==> config.mk <==
export PLATFORM = ihp-sg13g2
export DESIGN_NAME = imem_loader
export DESIGN_NICKNAME = d
export VERILOG_FILES = /design/src/rtl/imem_loader.sv
export SDC_FILE = /design/constraint.sdc
export NUM_CORES = 1
export LEC_CHECK = 0
export BUFFER_PORTS_ARGS = -buffer_cell sg13g2_buf_1
export CORE_MARGIN = 18
export CORE_UTILIZATION = 35
export CTS_CLUSTER_DIAMETER = 80
export DETAILED_ROUTE_END_ITERATION = 12
export PLACE_DENSITY = 0.6
export SLEW_MARGIN = 20
export SYNTH_ARGS = -nofsm -noshare
export SYNTH_HDL_FRONTEND = slang
export SYNTH_SLANG_ARGS = --single-unit
==> constraint.sdc <==
create_clock -name clk -period 2 [get_ports clk]
set_input_delay 0.1 -clock clk [delete_from_list [all_inputs] [get_ports clk]]
set_output_delay 0.1 -clock clk [all_outputs]
set_load 0.05 [all_outputs]
==> src/rtl/imem_loader.sv <==
// Instruction-memory loader: assembles a big-endian byte stream into 32-bit words,
// writes them to consecutive word addresses and holds the CPU in reset meanwhile.
module imem_loader #(
    parameter int unsigned ADDR_W    = 10,
    parameter int unsigned BASE_ADDR = 0
) (
    input  logic              clk,
    input  logic              reset,
    input  logic              start,
    input  logic [ADDR_W-1:0] word_count,
    input  logic [7:0]        byte_in,
    input  logic              byte_valid,
    output logic              byte_ready,
    output logic              imem_we,
    output logic [ADDR_W-1:0] imem_addr,
    output logic [31:0]       imem_wdata,
    output logic              cpu_reset_out,
    output logic              busy,
    output logic              done,
    output logic [31:0]       checksum
);

    localparam int unsigned BCNT_W = 2;

    typedef enum logic [1:0] {
        IDLE,
        COLLECT,
        WRITE,
        FINISH
    } state_t;

    state_t state, state_n;

    logic [ADDR_W-1:0] count_q, count_n;
    logic [ADDR_W-1:0] index_q, index_n;
    logic [BCNT_W-1:0] bcnt_q, bcnt_n;
    logic [31:0]       shift_q, shift_n;
    logic              byte_ready_n;
    logic              imem_we_n;
    logic [ADDR_W-1:0] imem_addr_n;
    logic [31:0]       imem_wdata_n;
    logic              cpu_reset_n;
    logic              busy_n;
    logic              done_n;
    logic [31:0]       checksum_n;

    // Next-state and next-output logic; every output is a flop fed from here.
    always_comb begin
        state_n      = state;
        count_n      = count_q;
        index_n      = index_q;
        bcnt_n       = bcnt_q;
        shift_n      = shift_q;
        imem_addr_n  = imem_addr;
        imem_wdata_n = imem_wdata;
        cpu_reset_n  = cpu_reset_out;
        checksum_n   = checksum;

        case (state)
            IDLE: begin
                if (start) begin
                    cpu_reset_n = 1'b1;
                    checksum_n  = '0;
                    index_n     = '0;
                    bcnt_n      = '0;
                    count_n     = word_count;
                    state_n     = (word_count == '0) ? FINISH : COLLECT;
                end
            end
            COLLECT: begin
                if (byte_valid) begin
                    shift_n = {shift_q[23:0], byte_in};
                    bcnt_n  = bcnt_q + BCNT_W'(1);
                    // Fourth byte completes the word: stage it for the write cycle.
                    if (bcnt_q == BCNT_W'(3)) begin
                        imem_wdata_n = {shift_q[23:0], byte_in};
                        imem_addr_n  = ADDR_W'(BASE_ADDR) + index_q;
                        state_n      = WRITE;
                    end
                end
            end
            WRITE: begin
                checksum_n = checksum + imem_wdata;
                if (index_q == count_q - ADDR_W'(1)) begin
                    state_n = FINISH;
                end else begin
                    index_n = index_q + ADDR_W'(1);
                    state_n = COLLECT;
                end
            end
            FINISH: begin
                cpu_reset_n = 1'b0;
                state_n     = IDLE;
            end
            default: begin
                state_n = IDLE;
            end
        endcase

        byte_ready_n = (state_n == COLLECT);
        imem_we_n    = (state_n == WRITE);
        busy_n       = (state_n != IDLE);
        done_n       = (state_n == FINISH);
    end

    // State and output registers; reset aborts any load in progress.
    always_ff @(posedge clk) begin
        if (reset) begin
            state         <= IDLE;
            count_q       <= '0;
            index_q       <= '0;
            bcnt_q        <= '0;
            shift_q       <= '0;
            byte_ready    <= 1'b0;
            imem_we       <= 1'b0;
            imem_addr     <= '0;
            imem_wdata    <= '0;
            cpu_reset_out <= 1'b1;
            busy          <= 1'b0;
            done          <= 1'b0;
            checksum      <= '0;
        end else begin
            state         <= state_n;
            count_q       <= count_n;
            index_q       <= index_n;
            bcnt_q        <= bcnt_n;
            shift_q       <= shift_n;
            byte_ready    <= byte_ready_n;
            imem_we       <= imem_we_n;
            imem_addr     <= imem_addr_n;
            imem_wdata    <= imem_wdata_n;
            cpu_reset_out <= cpu_reset_n;
            busy          <= busy_n;
            done          <= done_n;
            checksum      <= checksum_n;
        end
    end

endmodule

# Yosys cells after proc, flatten, opt, wreduce, memory -nomap -nowiden
# Index checks and enable logic that the tools add are counted.
dict set report totals {
  input_bits 22
  regBits 127
  mem_bits_ro 0
  latchBits 0
  output_inout_bits 79
  ramBits 0
  n_memories 0
}
dict set report op_classes {
  multipliers 0
  n_shift 0
  order_cmp 0
  reduce_logical 13
  n_addsub 4
  div_mod_pow 0
  n_bitwise 0
  eq_ne 11
  mux 16
}
# op count
set ops {}
lappend ops {{$pmux W32 S2} 1}
lappend ops {{$add A32 B32 Y32} 1}
lappend ops {{$mux W32} 1}
lappend ops {{$mux W10} 2}
lappend ops {{$pmux W10 S2} 1}
lappend ops {{$mux W2} 7}
lappend ops {{$add A10 B1 Y10 const B} 1}
lappend ops {{$eq A10 B10 Y1} 1}
lappend ops {{$eq A2 B2 Y1 const B} 5}
lappend ops {{$logic_not A10 Y1} 1}
lappend ops {{$sub A10 B1 Y10 const B} 1}
lappend ops {{$reduce_and A3 Y1} 3}
lappend ops {{$pmux W2 S4} 1}
lappend ops {{$reduce_and A2 Y1} 4}
lappend ops {{$reduce_bool A2 Y1} 4}
lappend ops {{$ne A2 B2 Y1 const B} 3}
lappend ops {{$eq A2 B1 Y1 const B} 2}
lappend ops {{$pmux W2 S2} 1}
lappend ops {{$add A2 B1 Y2 const B} 1}
lappend ops {{$logic_not A2 Y1} 1}
lappend ops {{$pmux W1 S2} 1}
lappend ops {{$mux W1} 1}

# Longest topological paths before layout
# Gate-level depths: netlist of run 1.
dict set report logic_depth {
  ltp_word 5
  ltp_mapped 14
  mapped_depth_nobuf 12
}

# Worst setup path before layout of run 1
# Ideal clock, no wire load.
dict set report synth_path {
  kind {reg2reg}
  startpoint {register checksum[14]}
  endpoint {register checksum[25]}
  period_less_slack_ns 2.064
  setup_slack_ns -0.064
  t_arrival_ns 1.942
  n_path_buf 2
  path_stages_with_launch 15
  cell_sequence {dfrbpq_1 > buf_4 > xnor2_1 > or3_1 > nor3_2 > a221oi_1 > a221oi_1 > buf_2 > o21ai_1 > nor4_1 > nor3_2 > a21oi_2 > or4_1 > and4_1 > o21ai_1}
}
dict set report synth_via {
  elab_chain_cells 2
}
# item line_no
set synth_rtl {}
lappend synth_rtl {{from (decl)} 20} ;# output logic [31:0] checksum
lappend synth_rtl {{from (signal assigned)} 135} ;# checksum <= checksum_n;
lappend synth_rtl {{$add A32 B32 Y32} 83} ;# checksum_n = checksum + imem_wdata;
lappend synth_rtl {{$pmux W32 S2} 59} ;# case (state)
# No other way between the ends.
# A chain may end at the register's enable or synchronous reset.

# Worst setup path in the final report of run 1
dict set report layout_path {
  startpoint {register checksum[14]}
  endpoint {register checksum[23]}
}
# Same word-level chain as after synthesis.

==> summary.txt, run 1 <==
Run status
  • Status: complete, but fails checks
  • Failing checks: fanout limit, setup timing

Layout
  • Area Growth Syn to Fin: 27.6%
  • Final Util: 0.457
  • Commonest non-fill, non-tap cells in the layout: buf_1, nand2_1, tiehi
  • Diodes inserted: 0
  • Fin nets: 1,362
  • Share of cells above drive strength 1: 0.0953
  • Most common cell after layout, fill and taps aside: buf_1
  • Fillers: approximately 2,500

Routing
  • DRC Markers: 0
  • Post-DR wirelength/cell: around 24 um
  • WL final: approximately 32,000 um
  • Pre-Repair DR Iteration Count: 5
  • Avg Vias per Cell: 5.56
  • Antenna-violating nets left: 0
  • Vias post-DR: between 7,000 and 8,000
  • Iteration-0 DRC Markers: 317

GRT
  • GRT overflow: 0
  • Metal4 Usage GRT: 0.000774
  • GRT Total Usage: 0.0750
  • Vias in the first global route: approximately 7,400
  • First-pass GRT wire length: about 49,000 um
  • Metal2 usage: 0.186
  • Antenna violations before repair: 0
  • Grt Metal3 use: 0.120
  • Largest net degree at the start of global routing: 17
  • Busiest grt layer: Metal2

Power
  • Static leakage: between 1000 and 1500 nW
  • Maximum vdd drop: 7.37 mV
  • PD cells: 393 nW/um^2

Timing
  • Setup ws final: -0.0319 ns
  • F_max: a little under 500 MHz
  • Final setup fails: 1
  • Final hold vios: 0
  • Worst Skew: 0.0100 ns
  • Worst-Margin Slew: ~0.28 ns
  • Count of final max-slew check failures: 0
  • Final clock period utilization by the worst path: 1.02
  • Tmin final: between 2 and 2.5 ns
  • Pins over their fanout limit: 1
  • RSZ-0062 raised after global routing: yes
  • Rel. slew slack: 0.888

Critical path
  • Setup crit start kind: flip-flop
  • Critical path class: flip-flop to flip-flop
  • Crit. Startpoint: checksum[14]$_SDFFE_PP0P_
  • Crit Reg-Reg Startpoint: checksum[14]$_SDFFE_PP0P_
  • Buffers and inverters on the worst path: 3
  • Critical Path Most Common Cell: a221oi_1
  • Worst path slowest cell: a221oi_1
  • Crit-path cells: buf_2, nand2_1, a221oi_1, or2_1, a221oi_1, nor2_2, a221oi_1, buf_2, buf_1, nor4_2, a21o_1, o21ai_1, xnor2_1, o21ai_1, and3_1
  • Required @ worst endpoint: 2.25 ns
  • Crit end category: flip-flop
  • Flop2flop setup slack: -0.03 ns
  • Max FO, Critical Path: 7
  • Arr. time, crit path: 2.28 ns
  • Crit path max-delay family: compound AO/OA/AOI/OAI gates
  • CP peak stage delay: ~0.23 ns

Synthesis
  • Register area share after synthesis: 0.440
  • Mapped Cells: 981
  • Ranking of synthesized cells by area: dfrbpq_1, nand2_1, a21oi_1, nor2_1, o21ai_1
  • Post-synth top area share: 0.440
  • Avg Synthesized Cell Area: 14.4 sq um
  • Yosys warnings: 1
  • Seq cells post-synth: 127
  • Post-synthesis cell area: 14,100 sq um
  • Synth area leader: dfrbpq_1
  • Synth cell types: 37

Clock tree
  • Clock slew at reported path FFs: about 0.03 ns
  • Clk root buf: buf_8
  • Clock Tree Buf Depth: 3
  • Num CTS Buffers: 49
  • CTS tree: done
  • Sink Count: 127
  • Htree depth: 5
  • Clock latency on the worst-skew pair: ~0.37 ns

Die
  • Num rows: 52
  • Core Region: approximately 39,000 sq um
  • Starting Density: 0.358
  • Die area: 56,200 sq um
  • Die W: about 240 um
  • IO Count: slightly above 100
  • Tap cells: 0
  • Die height: about 240 um

Hold path
  • Worst Hold Launch: start
  • Min-delay worst type: input pin to flip-flop

Placement
  • Hpwl dp: 24,000 um
  • Placer Congestion: approximately 0.49
  • Dpl ws: a little over 0.006 ns
  • Buffers on Ports: 100

Job
  • Max-Cap Viols: 0
-- final timing paths --
kind,endpoint,depth (start not counted)
worst min register to register,imem_addr[4]$_SDFFE_PP0P_,2
worst max-delay path,checksum[23]$_SDFFE_PP0P_,15
worst max register to register,checksum[23]$_SDFFE_PP0P_,15
worst min-delay path,cpu_reset_out$_SDFFE_PP1P_,3
-- power by group --
part | internal, mW | switching, mW
clock network | 2.39 | 0.981
logic | 0.0857 | 0.151
registers | 3.47 | 0.0129
-- layer usage --
layer | wire, um | up-vias
Metal1 | - | 4008
Metal2 | 17200 | 3351
Metal3 | 13800 | 112
Metal4 | 725 | 0
Metal5 | 0 | -
-- cell families after synthesis --
group | count (synthesis) | share of synthesized area
AND/OR/NAND/NOR | 442 | 0.261
AO/OA/AOI/OAI | 252 | 0.176
flip-flops | 127 | 0.440
buffers and inverters | 116 | 0.0780
XOR/XNOR | 42 | 0.0431
multiplexers | 1 | 0.00128
other | 1 | 0.000513
-- flip-flops by register name, indices dropped and copies added (netlist names) --
register	flops
imem_wdata	32
shift_q	24
busy	1
count_q	10
index_q	10
bcnt_q	2
cpu_reset_out	1
byte_ready	1
state	2
imem_addr	10
checksum	32
imem_we	1
done	1
-- tightest hold or removal path, stage by stage --
cell	delay, ns
buf_1	0.08
nand3_1	0.12
nand3_1	0.10
-- area by class of cell --
cell class / instances / area (sq um) / share of cell area
clock inverters: 1 / 5.44 / 0.000302
repair buffers: 274 / 2240 / 0.124
inverters: 24 / 136 / 0.00755
tie cells: 127 / 922 / 0.0511
flip-flops and latches: 127 / 6260 / 0.347
clock buffers: 53 / 1530 / 0.0850
multi-input cells: 737 / 6930 / 0.384
-- synthesized netlist by cell type --
cell / count
tiehi: 1
buf_4: 14
xor2_1: 18
dfrbpq_1: 127
buf_1: 57
and2_1: 16
nand2b_1: 15
buf_8: 6
inv_1: 23
a21oi_2: 3
and4_1: 2
inv_4: 1
mux2_1: 1
o21ai_1: 65
nor4_1: 11
nor3_1: 26
a21o_1: 21
nor3_2: 3
a21oi_1: 127
or3_2: 1
nor2_1: 87
and3_1: 4
or2_1: 16
buf_2: 13
nand4_1: 6
or4_1: 4
nand2_1: 197
a221oi_1: 11
nand3_1: 17
buf_16: 2
nor2_2: 5
nand3b_1: 13
nor2b_1: 14
a22oi_1: 25
xnor2_1: 24
or3_1: 3
nor4_2: 2
-- stage by stage --
stage	TNS (ns)	power (mW)	std cells	hold WS, ns	cell area, sq um
final	-0.0319	7.10	1343	0.0810	18000
after global routing	-1.22	7.29	1343	0.0717	18000
after CTS	0	7.12	1316	0.00595	17600
after detailed placement	0	3.72	1240	0.282	15800
after global placement	0	3.71	1240	0.284	15800
after floorplan	0	3.65	1107	0.206	15100
-- what timing repair did --
item | 4_1_cts | 5_1_grt
pin swaps | 4 | 31
endpoints found under the hold margin | 26 | 1
gates resized for setup | 4 | 43
setup buffers | 4 | 27
hold buffers | 18 | 1
endpoints found under the setup margin | 1 | 25
No activity file was read; power rests on OpenSTA's default activity.
==> run 2: changes to the inputs <==
PLACE_DENSITY = 0.58   (was 0.6)
clock period = 2.35 ns   (was 2 ns; I/O delays follow)
==> summary.txt, run 2 (synthesized netlist as in run 1, its figures left out) <==
Timing
  • Pins over their fanout limit: 1 (unchanged)
  • Worst-Margin Slew: 0.659 ns (was 0.281 ns)
  • Rel. slew slack: 0.737 (was 0.888)
  • Setup ws final: 0.191 ns (was -0.0319 ns)
  • Count of final max-slew check failures: 0 (unchanged)
  • RSZ-0062 raised after global routing: no (was yes)
  • Tmin final: 2.16 ns (was 2.03 ns)
  • F_max: 463 MHz (was 492 MHz)
  • Final hold vios: 0 (unchanged)
  • Worst Skew: 0.00852 ns (was 0.0100 ns)
  • Final clock period utilization by the worst path: 0.919 (was 1.02)
  • Final setup fails: 0 (was 1)
  • Final TNS setup: 0 ns (was -0.0319 ns)

Clock tree
  • Num CTS Buffers: 49 (unchanged)
  • Clock latency on the worst-skew pair: 0.37 ns (about the same)
  • Clock Tree Buf Depth: 3 (unchanged)
  • Clock slew at reported path FFs: 0.02 ns (was 0.03 ns)
  • Clk root buf: buf_8 (unchanged)
  • Htree depth: 5 (unchanged)
  • CTS tree: done (unchanged)
  • Sink Count: 127 (unchanged)

Die
  • Core Region: 39,400 sq um (unchanged)
  • IO Count: 101 (unchanged)
  • Starting Density: 0.358 (unchanged)
  • Die area: 56,200 sq um (unchanged)
  • Num rows: 52 (unchanged)
  • Tap cells: 0 (unchanged)
  • Die height: 237 um (unchanged)
  • Die W: 237 um (unchanged)

Layout
  • Area Growth Syn to Fin: 21.6% (was 27.6%)
  • Share of cells above drive strength 1: 0.0531 (was 0.0953)
  • Fin nets: 1,284 (was 1,362)
  • Commonest non-fill, non-tap cells in the layout: nand2_1, buf_1, a21oi_1, dfrbpq_1, tiehi (was buf_1, nand2_1, tiehi)
  • Largest regs: checksum: 32 flops, imem_wdata: 32 flops, shift_q: 24 flops (unchanged)
  • Diodes inserted: 0 (unchanged)
  • Most common cell after layout, fill and taps aside: nand2_1 (was buf_1)
  • Fillers: 2,472 (was 2,456)

Power
  • Int Power: 5.04 mW (was 5.95 mW)
  • Total power: 6.01 mW (was 7.10 mW)
  • Reg power frac: 0.494 (was 0.491)
  • Part of the power in combinational logic: 0.032 (was 0.033)
  • PD cells: 349 nW/um^2 (was 393 nW/um^2)
  • Static leakage: 1460 nW (was 1410 nW)
  • Maximum vdd drop: 10.2 mV (was 7.37 mV)
  • Clk pwr share: 0.474 (was 0.475)
  • Switching part of the total: 0.161 (about the same)
  • NetSw: 966 uW (was 1.14 mW)

GRT
  • GRT Total Usage: 0.0724 (was 0.0750)
  • Antenna violations before repair: 0 (unchanged)
  • GRT overflow: 0 (unchanged)
  • First-pass GRT wire length: 47,500 um (was 49,200 um)
  • Largest net degree at the start of global routing: 17 (unchanged)
  • Vias in the first global route: 7,226 (was 7,415)

Placement
  • Placer Congestion: 0.497 (was 0.490)
  • Buffers on Ports: 100 (unchanged)
  • Hpwl dp: 23,300 um (was 24,000 um)
  • Dpl ws: 0.139 ns (was 0.00611 ns)

Critical path
  • Setup crit start kind: flip-flop (unchanged)
  • Critical Path Most Common Cell: o21ai_1 (was a221oi_1)
  • Worst path slowest cell: dfrbpq_1 (was a221oi_1)
  • Crit end category: flip-flop (unchanged)
  • Arr. time, crit path: 2.39 ns (was 2.28 ns)
  • Critical path class: flip-flop to flip-flop (unchanged)
  • Max FO, Critical Path: 6 (was 7)
  • Required @ worst endpoint: 2.58 ns (was 2.25 ns)
  • Crit-path cells: a22oi_1, nor4_2, o21ai_1, o21ai_1, o21ai_1, a21oi_2, nand3_1, a21oi_1, o21ai_1, xnor2_1, or2_1, a221oi_1 (was buf_2, nand2_1, a221oi_1, or2_1, a221oi_1, nor2_2, a221oi_1, buf_2, buf_1, nor4_2, a21o_1, o21ai_1, xnor2_1, o21ai_1, and3_1)
  • CP peak stage delay: 0.22 ns (was 0.23 ns)

Routing
  • Antenna-violating nets left: 0 (unchanged)
  • Post-DR wirelength/cell: 24.1 um (was 23.6 um)
  • Vias post-DR: 7,118 (was 7,471)
  • Avg Vias per Cell: 5.64 (was 5.56)
  • WL final: 30,400 um (was 31,700 um)
  • Pre-Repair DR Iteration Count: 4 (was 5)
  • DRC Markers: 0 (unchanged)
  • Iteration-0 DRC Markers: 355 (was 317)

Job
  • Max-Cap Viols: 0 (unchanged)

Hold path
  • Min-delay worst type: input pin to flip-flop (unchanged)

Run status
  • Failing checks: fanout limit (was fanout limit, setup timing)
  • Status: complete, but fails checks (unchanged)
[run 2: cell count changes in the layout (fill, tap and decap cells not counted), moves of 6 or more]
cell	previous run	this run
buf_2	14	2
dfrbpq_1	105	127
buf_1	241	176
nor2_1	81	87
nor2_2	11	5
dfrbpq_2	22	0
[run 2: metal layers]
| layer | global-route usage | vias up | routed length [um] |
|---|---|---|---|
| Metal5 | 0 | - | 0 |
| Metal4 | 0 | 0 | 431 |
| Metal3 | 0.118 | 92 | 13400 |
| Metal2 | 0.178 | 3175 | 16600 |
| Metal1 | - | 3851 | - |
[run 2: repair_timing]
item	4_1_cts	5_1_grt
hold buffers	18	0
setup buffers	0	5
hold endpoints to repair	26	0
endpoints found under the setup margin	0	7
gates resized for setup	0	1
[run 2: path summary, 6_finish.rpt]
check             depth (start not counted)  slack, ns                        from                         to
setup / recovery                         12       0.19  imem_wdata[0]$_SDFFE_PP0P_  checksum[29]$_SDFFE_PP0P_
hold / removal                            2       0.08                       reset    shift_q[9]$_SDFFE_PP0P_
setup reg to reg                         12       0.19  imem_wdata[0]$_SDFFE_PP0P_  checksum[29]$_SDFFE_PP0P_
hold reg to reg                           2       0.30   imem_addr[5]$_SDFFE_PP0P_  imem_addr[5]$_SDFFE_PP0P_
[run 2: final cells by class]
| cell class | instances | area, sq um | area share |
|---|---|---|---|
| Clock buffer | 49 | 1500 | 0.0875 |
| Inverter | 24 | 136 | 0.00791 |
| Tie cell | 127 | 922 | 0.0536 |
| Sequential cell | 127 | 6220 | 0.362 |
| Timing Repair Buffer | 196 | 1590 | 0.0924 |
| Multi-Input combinational cell | 737 | 6810 | 0.396 |
| Clock inverter | 1 | 5.44 | 0.000317 |
[run 2: power by group through the flow]
stage	Combinational [mW]	Clock, mW	Sequential, mW
after floorplan	0.119	0	2.99
after global placement	0.169	0	2.99
after detailed placement	0.171	0	2.99
after CTS	0.189	2.89	2.97
after global routing	0.218	3.01	2.97
final	0.192	2.85	2.97
[run 2: through the flow]
stage	hold WS, ns	cell area (sq um)	std cells	utilization
2_1_floorplan	0.223	15100	1107	-
3_3_place_gp	0.288	15300	1188	0.389
3_5_place_dp	0.291	15300	1188	0.389
4_1_cts	0.0561	17100	1256	0.435
5_1_grt	0.0719	17200	1261	0.436
6_report	0.0822	17200	1261	0.436
[run 2: critical path: cells and delay by family (launching register included)]
kind | cells | cell delay, ns
AOI/OAI and AO/OA | 8 | 1.20
and+or+nand+nor | 3 | 0.49
DFF | 1 | 0.22
xor gates and xnor gates | 1 | 0.12
==> run 3: changes to the inputs <==
REMOVE_ABC_BUFFERS = 1   (was not set)
==> summary.txt, run 3 (synthesized netlist as in run 1, its figures left out) <==
Die
  • IO Count: 101 (unchanged)
  • Die W: 237 um (unchanged)
  • Starting Density: 0.358 (unchanged)
  • Die height: 237 um (unchanged)
  • Tap cells: 0 (unchanged)
  • Die area: 56,200 sq um (unchanged)
  • Core Region: 39,400 sq um (unchanged)
  • Num rows: 52 (unchanged)

Layout
  • Area Growth Syn to Fin: 21.4% (was 21.6%)
  • Final non-filler cell total: 1,258 (was 1,261)
  • Diodes inserted: 0 (unchanged)
  • Largest regs: checksum: 32 flops, imem_wdata: 32 flops, shift_q: 24 flops (unchanged)
  • Commonest non-fill, non-tap cells in the layout: nand2_1, buf_1, a21oi_1, dfrbpq_1, tiehi (unchanged)
  • Share of cells above drive strength 1: 0.0541 (was 0.0531)
  • Most common cell after layout, fill and taps aside: nand2_1 (unchanged)
  • Fin nets: 1,281 (was 1,284)

Power
  • Total power: 5.99 mW (was 6.01 mW)
  • Static leakage: 1470 nW (was 1460 nW)
  • Maximum vdd drop: 7.74 mV (was 10.2 mV)
  • PD cells: 349 nW/um^2 (about the same)

Clock tree
  • Clock latency on the worst-skew pair: 0.37 ns (about the same)
  • Sink Count: 127 (unchanged)
  • Clk root buf: buf_8 (unchanged)
  • Htree depth: 5 (unchanged)
  • CTS tree: done (unchanged)
  • Clock slew at reported path FFs: 0.02 ns (about the same)
  • Postcts setup bufs: 0 (unchanged)
  • Num CTS Buffers: 49 (unchanged)
  • Clock Tree Buf Depth: 3 (unchanged)

Placement
  • Hpwl dp: 22,900 um (was 23,300 um)
  • Placed cells: 1,190 (was 1,188)
  • Placer Congestion: 0.492 (was 0.497)
  • Buffers on Ports: 100 (unchanged)

Critical path
  • Setup crit start kind: flip-flop (unchanged)
  • CP peak stage delay: 0.24 ns (was 0.22 ns)
  • Max FO, Critical Path: 6 (unchanged)
  • Crit-path cells: nor2_1, nor4_1, o21ai_1, and2_1, a221oi_1, buf_2, o21ai_1, nor4_1, nor3_2, a21oi_2, or4_1, and4_1, o21ai_1 (was a22oi_1, nor4_2, o21ai_1, o21ai_1, o21ai_1, a21oi_2, nand3_1, a21oi_1, o21ai_1, xnor2_1, or2_1, a221oi_1)
  • Crit path max-delay family: simple AND/OR/NAND/NOR gates (was compound AO/OA/AOI/OAI gates)
  • Required @ worst endpoint: 2.60 ns (was 2.58 ns)
  • Crit end category: flip-flop (unchanged)
  • Arr. time, crit path: 2.40 ns (was 2.39 ns)
  • Worst path slowest cell: dfrbpq_1 (unchanged)
  • Critical path class: flip-flop to flip-flop (unchanged)
  • Buffers and inverters on the worst path: 1 (was 0)
  • Critical Path Most Common Cell: o21ai_1 (unchanged)

Job
  • Max-Cap Viols: 0 (unchanged)

Timing
  • Final setup fails: 0 (unchanged)
  • Final TNS setup: 0 ns (unchanged)
  • F_max: 465 MHz (was 463 MHz)
  • Rel. slew slack: 0.861 (was 0.737)
  • Worst Skew: 0.0104 ns (was 0.00852 ns)
  • Pins over their fanout limit: 1 (unchanged)
  • Tmin final: 2.15 ns (was 2.16 ns)
  • Worst-Margin Slew: 0.349 ns (was 0.659 ns)
  • Final hold vios: 0 (unchanged)
  • Count of final max-slew check failures: 0 (unchanged)
  • RSZ-0062 raised after global routing: no (unchanged)
  • Final clock period utilization by the worst path: 0.916 (was 0.919)
  • WHS: 0.0469 ns (was 0.0822 ns)

GRT
  • Largest net degree at the start of global routing: 17 (unchanged)
  • First-pass GRT wire length: 46,800 um (was 47,500 um)
  • Vias in the first global route: 7,260 (was 7,226)
  • GRT overflow: 0 (unchanged)
  • Antenna violations before repair: 0 (unchanged)
  • GRT Total Usage: 0.0707 (was 0.0724)

Run status
  • Failing checks: fanout limit (unchanged)
  • Status: complete, but fails checks (unchanged)

Routing
  • Avg Vias per Cell: 5.65 (was 5.64)
  • Metal3 wire length: 13,100 um (was 13,400 um)
  • Metal4 wire length: 514 um (was 431 um)
  • Antenna-violating nets left: 0 (unchanged)
  • Top Metal Used: Metal4 (unchanged)
  • WL final: 29,400 um (was 30,400 um)
  • DRC Markers: 0 (unchanged)
  • Vias post-DR: 7,109 (was 7,118)
  • Metal2 Wirelength: 15,800 um (was 16,600 um)
  • Post-DR wirelength/cell: 23.4 um (was 24.1 um)
  • Pre-Repair DR Iteration Count: 5 (was 4)
  • Iteration-0 DRC Markers: 428 (was 355)

Hold path
  • Min-delay worst type: input pin to flip-flop (unchanged)
run 3: final timing paths:
path,startpoint,to,slack [ns],cells past startpoint
worst max-delay path,imem_wdata[6]$_SDFFE_PP0P_,checksum[25]$_SDFFE_PP0P_,0.20,13
worst min-delay path,reset,checksum[30]$_SDFFE_PP0P_,0.05,2
worst max register to register,imem_wdata[6]$_SDFFE_PP0P_,checksum[25]$_SDFFE_PP0P_,0.20,13
worst min register to register,shift_q[21]$_SDFFE_PP0P_,imem_wdata[29]$_SDFFE_PP0P_,0.29,2
run 3: report_power, final:
group	internal (mW)	switching, mW
Clock	2.02	0.819
Combinational	0.0674	0.122
Sequential	2.95	0.0118
Total	5.04	0.953
run 3: area by class of cell:
cell class,count,area [sq um]
fillers,2434,22300
multi-input cells,737,6800
flip-flops and latches,127,6220
repair buffers,193,1570
clock buffers,49,1500
tie cells,127,922
inverters,24,136
clock inverters,1,5.44
run 3: stage by stage:
| stage | util | setup slack [ns] | instance area [sq um] |
|---|---|---|---|
| 4_1_cts | 0.435 | 0.215 | 17200 |
| 6_report | 0.435 | 0.199 | 17200 |
| 3_3_place_gp | 0.389 | 0.204 | 15400 |
| 5_1_grt | 0.435 | 0.0323 | 17200 |
| 2_1_floorplan | - | 0.198 | 14100 |
| 3_5_place_dp | 0.389 | 0.192 | 15400 |
run 3: timing repair:
| item | in CTS | in global routing |
|---|---|---|
| hold buffers | 18 | 0 |
| endpoints found under the hold margin | 26 | 0 |
| endpoints found under the setup margin | 0 | 2 |
| resized for setup | 0 | 1 |
run 3: routing by layer:
layer   track usage  vias to the layer above
Metal2        0.173                     3181
Metal4     0.000464                        0
Metal3        0.115                      101
Metal5            0                        -
Metal1            -                     3827
